==> src/rtl/i2c_bus_monitor.sv <==
// ----------------------------------------------------------------------------
// i2c_bus_monitor
//
// Purpose:
//   Protocol-level I2C bus observer. It sits downstream of the SCL/SDA edge
//   detectors and turns synchronized line levels plus one-cycle edge pulses
//   into bus events: START, repeated START, STOP, received bytes (MSB first),
//   the ACK/NACK bit after each byte, a bus-busy level, and an SCL-stuck-low
//   timeout.
//
// Parameters:
//   TO_W         width of the SCL-low timeout counter
//   TIMEOUT_CYC  clk cycles of SCL held low while busy before timeout;
//                0 disables the timeout entirely
//
// Ports:
//   clk          system clock
//   rst          synchronous active-high reset
//   scl_d/sda_d  synchronized SCL/SDA levels
//   scl_pos/neg  one-cycle SCL rising/falling edge pulses
//   sda_pos/neg  one-cycle SDA rising/falling edge pulses
//   start_det    pulse: START seen while idle
//   rstart_det   pulse: repeated START seen while busy
//   stop_det     pulse: STOP seen (also reported while idle)
//   bus_busy     level: high between START and STOP/timeout
//   rx_byte      last completed byte, held until the next one
//   byte_valid   pulse: rx_byte updated
//   is_addr      qualifies byte_valid: byte was the first after a (r)START
//   ack_bit      sampled 9th bit (0 = ACK), held until the next one
//   ack_valid    pulse: ack_bit updated
//   timeout      pulse: SCL stuck low while busy
//
// All outputs are registered; pulses appear the cycle after the input pulse
// that qualifies them.
// ----------------------------------------------------------------------------
module i2c_bus_monitor #(
    parameter int TO_W        = 16,
    parameter int TIMEOUT_CYC = 50000
) (
    input  logic       clk,
    input  logic       rst,
    input  logic       scl_d,
    input  logic       sda_d,
    input  logic       scl_pos,
    input  logic       scl_neg,
    input  logic       sda_pos,
    input  logic       sda_neg,
    output logic       start_det,
    output logic       rstart_det,
    output logic       stop_det,
    output logic       bus_busy,
    output logic [7:0] rx_byte,
    output logic       byte_valid,
    output logic       is_addr,
    output logic       ack_bit,
    output logic       ack_valid,
    output logic       timeout
);

    typedef enum logic [1:0] {
        IDLE = 2'd0,
        BITS = 2'd1,
        ACK  = 2'd2
    } state_t;

    // Counter value on the cycle that completes TIMEOUT_CYC low cycles.
    localparam logic [TO_W-1:0] TO_LAST =
        (TIMEOUT_CYC > 0) ? TO_W'(TIMEOUT_CYC - 1) : '0;

    state_t          state;
    logic [6:0]      sr;        // first seven bits of the byte in flight
    logic [2:0]      bit_cnt;
    logic            first;     // next completed byte is the address byte
    logic [TO_W-1:0] to_cnt;

    logic start_cond;
    logic stop_cond;
    logic to_hit;

    // An SDA edge that coincides with an SCL rising edge is a data bit, not
    // a bus condition.
    assign start_cond = sda_neg & scl_d & ~scl_pos;
    assign stop_cond  = sda_pos & scl_d & ~scl_pos;

    assign to_hit = (TIMEOUT_CYC != 0) && bus_busy && !scl_d && (to_cnt == TO_LAST);

    // SCL falling edges carry no information the bit sampling needs.
    logic unused_ok;
    assign unused_ok = scl_neg;

    // NOTE: every register here is state, so it is updated with non-blocking
    // assignments only; the order of the statements below then expresses
    // priority (later assignments in the same cycle win).
    always_ff @(posedge clk) begin
        if (rst) begin
            state      <= IDLE;
            sr         <= '0;
            bit_cnt    <= '0;
            first      <= 1'b0;
            to_cnt     <= '0;
            start_det  <= 1'b0;
            rstart_det <= 1'b0;
            stop_det   <= 1'b0;
            bus_busy   <= 1'b0;
            rx_byte    <= '0;
            byte_valid <= 1'b0;
            is_addr    <= 1'b0;
            ack_bit    <= 1'b0;
            ack_valid  <= 1'b0;
            timeout    <= 1'b0;
        end else begin
            // Pulse outputs drop back low unless a branch below raises them.
            start_det  <= 1'b0;
            rstart_det <= 1'b0;
            stop_det   <= 1'b0;
            byte_valid <= 1'b0;
            ack_valid  <= 1'b0;
            timeout    <= 1'b0;

            // Consecutive SCL-low cycles while the bus is owned; saturates.
            if (TIMEOUT_CYC == 0 || !bus_busy || scl_d) begin
                to_cnt <= '0;
            end else if (to_cnt != '1) begin
                to_cnt <= to_cnt + 1'b1;
            end

            if (to_hit) begin
                timeout  <= 1'b1;
                bus_busy <= 1'b0;
                state    <= IDLE;
                bit_cnt  <= '0;
                sr       <= '0;
                to_cnt   <= '0;
            end else if (stop_cond) begin
                // Reported even from IDLE: it marks an observed bus release.
                stop_det <= 1'b1;
                bus_busy <= 1'b0;
                state    <= IDLE;
                bit_cnt  <= '0;
                sr       <= '0;
            end else if (start_cond) begin
                if (state == IDLE) begin
                    start_det <= 1'b1;
                end else begin
                    rstart_det <= 1'b1;
                end
                bus_busy <= 1'b1;
                state    <= BITS;
                bit_cnt  <= '0;
                sr       <= '0;
                first    <= 1'b1;
            end else if (scl_pos) begin
                case (state)
                    BITS: begin
                        sr      <= {sr[5:0], sda_d};
                        bit_cnt <= bit_cnt + 1'b1;
                        if (bit_cnt == 3'd7) begin
                            rx_byte    <= {sr, sda_d};
                            byte_valid <= 1'b1;
                            is_addr    <= first;
                            first      <= 1'b0;
                            state      <= ACK;
                        end
                    end
                    ACK: begin
                        ack_bit   <= sda_d;
                        ack_valid <= 1'b1;
                        bit_cnt   <= '0;
                        state     <= BITS;
                    end
                    default: ;  // IDLE: data edges carry no meaning
                endcase
            end
        end
    end

endmodule

==> config.mk <==
export PLATFORM = ihp-sg13g2
export DESIGN_NAME = i2c_bus_monitor
export DESIGN_NICKNAME = d
export VERILOG_FILES = /design/src/rtl/i2c_bus_monitor.sv
export SDC_FILE = /design/constraint.sdc
export NUM_CORES = 1
export LEC_CHECK = 0
export BUFFER_PORTS_ARGS = -buffer_cell sg13g2_buf_2
export CELL_PAD_IN_SITES_DETAIL_PLACEMENT = 1
export CELL_PAD_IN_SITES_GLOBAL_PLACEMENT = 2
export CORE_ASPECT_RATIO = 0.6
export CORE_MARGIN = 25
export CORE_UTILIZATION = 41
export CTS_BUF_LIST = sg13g2_buf_8
export DETAILED_ROUTE_END_ITERATION = 12
export GPL_TIMING_DRIVEN = 0
export MAX_ROUTING_LAYER = Metal4
export PLACE_DENSITY = 0.89
export SLEW_MARGIN = 20
export SYNTH_ARGS = -nofsm -noshare
export SYNTH_HDL_FRONTEND = slang
export SYNTH_SLANG_ARGS = --single-unit
==> constraint.sdc <==
create_clock -name clk -period 1.8 [get_ports clk]
set_clock_uncertainty 0.2 [all_clocks]
set_input_delay 0.09 -clock clk [delete_from_list [all_inputs] [get_ports clk]]
set_output_delay 0.09 -clock clk [all_outputs]
set_load 0.02 [all_outputs]
==> metrics.txt, run 1 <==
pin count of the biggest net entering global routing 9; final setup fails 0; Hold Crit Depth 3; Clock Pin Slew Worst Setup and Hold Paths 0.03 ns; beginning of the worst hold path scl_pos; library cells used by synthesis 31; hold crit path type input pin to flip-flop; count leader, synth dfrbpq_1; DR iter-0 viols 70; Rel. slew slack approximately four fifths; status finished clean; Mapped Area 3980 um2; top-level port count 25; Hold Fails Final Rpt 0; core box area 9070 um2; synth warn 1; fmax 0.593 GHz; initial antenna violation count 0; worst r2r dst to_cnt[13]; Setup WS post-layout ~0.11 ns; Finished Layout Cells just over 300; crit-path max FO 8; critical path endpoint category flip-flop; Static Leak 258 nW; drt wl/cell ~24 um; clock latency at the later pin of the worst-skew pair ~0.17 ns; TritonCTS Buffers 9; FF+latch count, synth 46; share of cells above drive strength 1 13.9%; WS Path Type flip-flop to flip-flop; Placed Area 4550 um2; Max-cap violations 0; Metal2 WL 3.56 mm; Finished Cell Area 4870 um2; vias roughly 1700; Worst-Margin Slew about 0.50 ns; pins over their slew limit 0; final net count 317; Die ar. 22400 um2; Synth-to-Final Area Change 22.5%; fin util a little over half; Tap Cells 0; reg2reg path depth 9; CP Launch Type flip-flop; max-fanout violation count 0; Metal3 wire length between 3 and 4 mm; routability congestion estimate between 0.5 and 0.6; Synth area leader dfrbpq_1; Placed Cells incl. Taps 291; Synth top area share a little under three fifths; via density per instance 5.38; top cells by area, synth dfrbpq_1 57%, mux2_1 7.3%, nor2b_1 5.2%; peak supply drop approximately 4200 uV; ys flop type dfrbpq_1; post-route ant nets 0; Reg2Reg Setup Slack 0.11 ns; sequential share of the synthesized area between 50% and 60%; TritonCTS clock tree done; number of global-route vias before repair 1909; dpl ws -0.149 ns; Cells after Synth 217; Port Buffer Count 23; Die X-Extent 177 um; FP Rows 19; r2r startpoint to_cnt[10]; global-route wire length before repair approximately 12 mm; final wirelength 7.51 mm; Initial DRT Pass Iterations 4; syn avg cell area 18.3 um2; remaining global-route overflow 0; Tmin final between 1.5 and 2 ns; dpl hpwl 5.87 mm; Pwr Total 2.08 mW; total global-route track usage 6.63%; clock buffer depth 2; worst min-delay path endpoint ack_valid; depth of the CTS H-tree 3; period utilization 93.6%; chip height 126 um; Worst Path Required 1.62 ns; WP data arrival 1.51 ns; Remaining DRCs 0; DR WL Metal4 33 um; PwrDens 426 nW/um2; Initial Util 43.8%; Synth top cells by count 46 x dfrbpq_1, 23 x nor2b_1, 19 x nor2_1; Root Driver buf_8; # diodes 0; clock sink count 46
sequential cells by signal, summed over array words and instances (netlist names):
signal and count:
rx_byte 8, to_cnt 16, ack_valid 1, first 1
is_addr 1, state 2, bit_cnt 3, sr 7
byte_valid 1, start_det 1, timeout 1, bus_busy 1
stop_det 1, rstart_det 1, ack_bit 1
cell families (layout without fill, tap and decap cells):
group	Yosys count	after routing	synth area share (%)
AND/OR/NAND/NOR	109	109	25.3
flip-flops	46	46	56.7
AO/OA/AOI/OAI	24	24	5.93
buffers and inverters	17	64	3.15
multiplexers	16	16	7.30
XOR/XNOR	4	4	1.46
other	1	46	0.183
timing repair:
item / in CTS / in global routing
setup buffers: 2 / 1
setup endpoints to repair: 16 / 16
pin swaps: 1 / 1
resized for setup: 0 / 2
hold buffers: 4 / 0
endpoints found under the hold margin: 10 / 0
worst max-delay path by stage:
stage,startpoint,endpoint,slack [ns]
2_1_floorplan,to_cnt[10],rx_byte[0],0.36
3_3_place_gp,to_cnt[10],to_cnt[13],0.11
3_5_place_dp,to_cnt[10],rx_byte[4],-0.15
4_1_cts,to_cnt[10],to_cnt[13],0.001
5_1_grt,to_cnt[10],to_cnt[13],-0.05
6_report,to_cnt[10],to_cnt[13],0.11
cell usage in the layout, fill, tap and decap left out, drive strengths merged:
cell,synthesis,layout
a21oi,10,10
a221oi,3,3
a22oi,1,1
and2,14,14
and3,1,1
and4,1,1
buf,8,49
dfrbpq,46,46
dlygate4sd3,0,4
inv,9,11
mux2,16,16
nand2,10,10
nand2b,2,2
nand3,7,7
nand3b,2,2
nand4,7,7
nor2,20,20
nor2b,23,23
nor3,14,14
nor4,3,3
o21ai,10,10
or2,3,3
or3,2,2
tiehi,1,46
xnor2,2,2
xor2,2,2
report_power, final:
| group | internal, mW | switching [mW] |
|---|---|---|
| sequential | 1.39 | 0.00279 |
| combinational | 0.0210 | 0.0356 |
| clock | 0.371 | 0.255 |
| total | 1.78 | 0.293 |
final cells by class:
cell class	count	area, um2
Buffer	8	76.2
Clock buffer	9	212
Clock inverter	2	10.9
Fill cell	595	4190
Inverter	9	49.0
Multi-Input combinational cell	153	1590
Sequential cell	46	2250
Tie cell	46	334
Timing Repair Buffer	36	347
worst max-delay path, stage by stage (launching register included):
cell and delay (ns):
dfrbpq_1 0.23, nor4_2 0.17, nand4_1 0.12, buf_2 0.12
nor3_1 0.10, or3_1 0.10, buf_1 0.16, buf_1 0.13
buf_2 0.15, a221oi_1 0.06
per-stage QoR:
step	hold slack, ns	setup TNS, ns
after floorplan	-0.0287	0
after global placement	0.0564	0
after detailed placement	0.0608	-1.63
after CTS	0.000350	0
after global routing	0.0250	-0.205
final	0.00623	0
metal layers:
metal,share of wire (%),vias to the layer above,track usage [%]
Metal1,-,919,-
Metal2,47,733,10.2
Metal3,52,9,8.99
Metal4,0.44,0,0
Metal5,0,-,-
No activity file was read; power rests on OpenSTA's default activity.
==> run 2: changes to the inputs <==
GPL_TIMING_DRIVEN = unset   (was 0)
==> run 2 against run 1 <==
Compared with the run above:
- clock power barely moved
- largest cell class unchanged
- sequential power about the same
- worst setup slack improved by 0.066 ns
- fmax grew 4.1%
- highest routed layer unchanged
- clock-buffer cell count unchanged
- register-to-register slack improved by 0.07 ns
- critical endpoint is now rx_byte[4]
- total power fell by 0.19%
- die area unchanged
==> metrics.txt, run 2 (synthesis gave the netlist of run 1 again) <==
routability congestion estimate 0.594; CP Launch Type flip-flop; Metal2 WL approximately 3.7 mm; TritonCTS Buffers 9; beginning of the worst hold path scl_pos; final net count 313; Tap Cells 0; critical path endpoint category flip-flop; DR iter-0 viols 61; clock latency at the later pin of the worst-skew pair 0.17 ns; worst min-delay path endpoint ack_valid; Static Leak approximately 260 nW; Finished Layout Cells between 300 and 400; Reg2Reg Setup Slack about 0.18 ns; FP Rows 19; Initial Util 43.8%; total global-route track usage around 6.3%; most flop-heavy register to_cnt; Tmin final 1.62 ns; depth of the CTS H-tree 3; dpl hpwl 5.50 mm; status finished clean; Die X-Extent 177 um; Die ar. around 22000 um2; core box area around 9000 um2; Rel. slew slack between 80% and 90%; peak supply drop 6720 uV; Hold Fails Final Rpt 0; TritonCTS clock tree done; share of cells above drive strength 1 13.1%; Metal3 wire length 3.58 mm; max reg flops 16; Max-cap violations 0; clock sink count 46; Clock Pin Slew Worst Setup and Hold Paths 0.03 ns; PwrDens 429 nW/um2; final setup fails 0; biggest regs to_cnt: 16 flops, rx_byte: 8 flops, sr: 7 flops; RSZ-0062 raised after global routing no; Port Buffer Count 23; WP data arrival 1.47 ns; setup TNS 0 ns; pin count of the biggest net entering global routing 9; via density per instance 5.47; multi-input logic area 1590 um2; chip height about 130 um; Sequential Area 2250 um2; r2r startpoint to_cnt[10]; reg2reg path depth 7; Initial DRT Pass Iterations 4; most frequent cells in the layout 46 x dfrbpq_1, 46 x tiehi, 25 x buf_2, 23 x nor2b_1, 19 x nor2_1; Synth-to-Final Area Change 21.5%; Root Driver buf_8; worst r2r dst rx_byte[4]; number of global-route vias before repair 1841; clock buffer depth 2; crit-path max FO 8; initial antenna violation count 0; # diodes 0; Placed Cells incl. Taps 289; Filler Cells Inserted 607; period utilization roughly 90%; top-level port count 25; WS Path Type flip-flop to flip-flop; final wirelength 7.28 mm; Top Layer Used Metal4; max-fanout violation count 0; hold crit path type input pin to flip-flop; global-route wire length before repair about 11 mm; Worst-Margin Slew 0.322 ns; drt wl/cell 23.9 um; DR WL Metal4 23 um; Worst Path Required 1.65 ns; post-route ant nets 0; post-CTS sizing 0; vias 1667; Remaining DRCs 0; Hold Crit Depth 3; remaining global-route overflow 0; pins over their slew limit 0; fmax 0.618 GHz
run 2: worst max path at each step:
stage | depth (start not counted) | endpoint | from | slack [ns]
after floorplan | 6 | rx_byte[0] | to_cnt[10] | 0.36
after global placement | 6 | sr[6] | to_cnt[10] | 0.14
after detailed placement | 6 | sr[5] | to_cnt[10] | 0.13
after CTS | 6 | sr[3] | to_cnt[10] | 0.09
after global routing | 7 | sr[4] | to_cnt[1] | 0.07
final | 7 | rx_byte[4] | to_cnt[10] | 0.18
run 2: final cells by class:
class / instances / area share, %
tie cells: 46 / 6.91
clock buffers: 9 / 4.40
multi-input cells: 153 / 32.9
clock inverters: 2 / 0.225
inverters: 9 / 1.01
repair buffers: 40 / 7.85
flip-flops and latches: 46 / 46.7
run 2: repair_timing:
| item | in CTS | in global routing |
|---|---|---|
| hold buffers | 3 | 0 |
| setup endpoints to repair | 0 | 15 |
| endpoints found under the hold margin | 7 | 0 |
| setup buffers | 0 | 2 |
run 2: critical path: stages, from the launching register on:
cell	delay (ns)
dfrbpq_1	0.24
nor4_2	0.17
nand4_1	0.22
nor4_2	0.17
buf_2	0.13
nor2_2	0.05
buf_2	0.15
mux2_1	0.16
run 2: layer usage:
metal	track usage, %	up-vias
Metal5	-	-
Metal4	0	0
Metal3	8.01	4
Metal2	10.4	755
Metal1	-	908
run 2: where the power goes:
part / internal, mW / switching [mW] / total, mW
sequential: 1.39 / 0.00261 / 1.39
combinational: 0.0190 / 0.0342 / 0.0532
clock: 0.371 / 0.255 / 0.626
total: 1.78 / 0.292 / 2.07
run 2: per-stage QoR:
step | area, um2 | hold WS (ns) | total power, mW | worst slack, ns | util, %
2_1_floorplan | 4300 | -0.0287 | 1.44 | 0.362 | -
3_3_place_gp | 4540 | 0.0595 | 1.45 | 0.141 | 50.1
3_5_place_dp | 4540 | 0.0657 | 1.45 | 0.131 | 50.1
4_1_cts | 4810 | 0.00494 | 2.09 | 0.0869 | 53.1
5_1_grt | 4830 | 0.0256 | 2.14 | 0.0657 | 53.3
6_report | 4830 | 0.00609 | 2.07 | 0.181 | 53.3
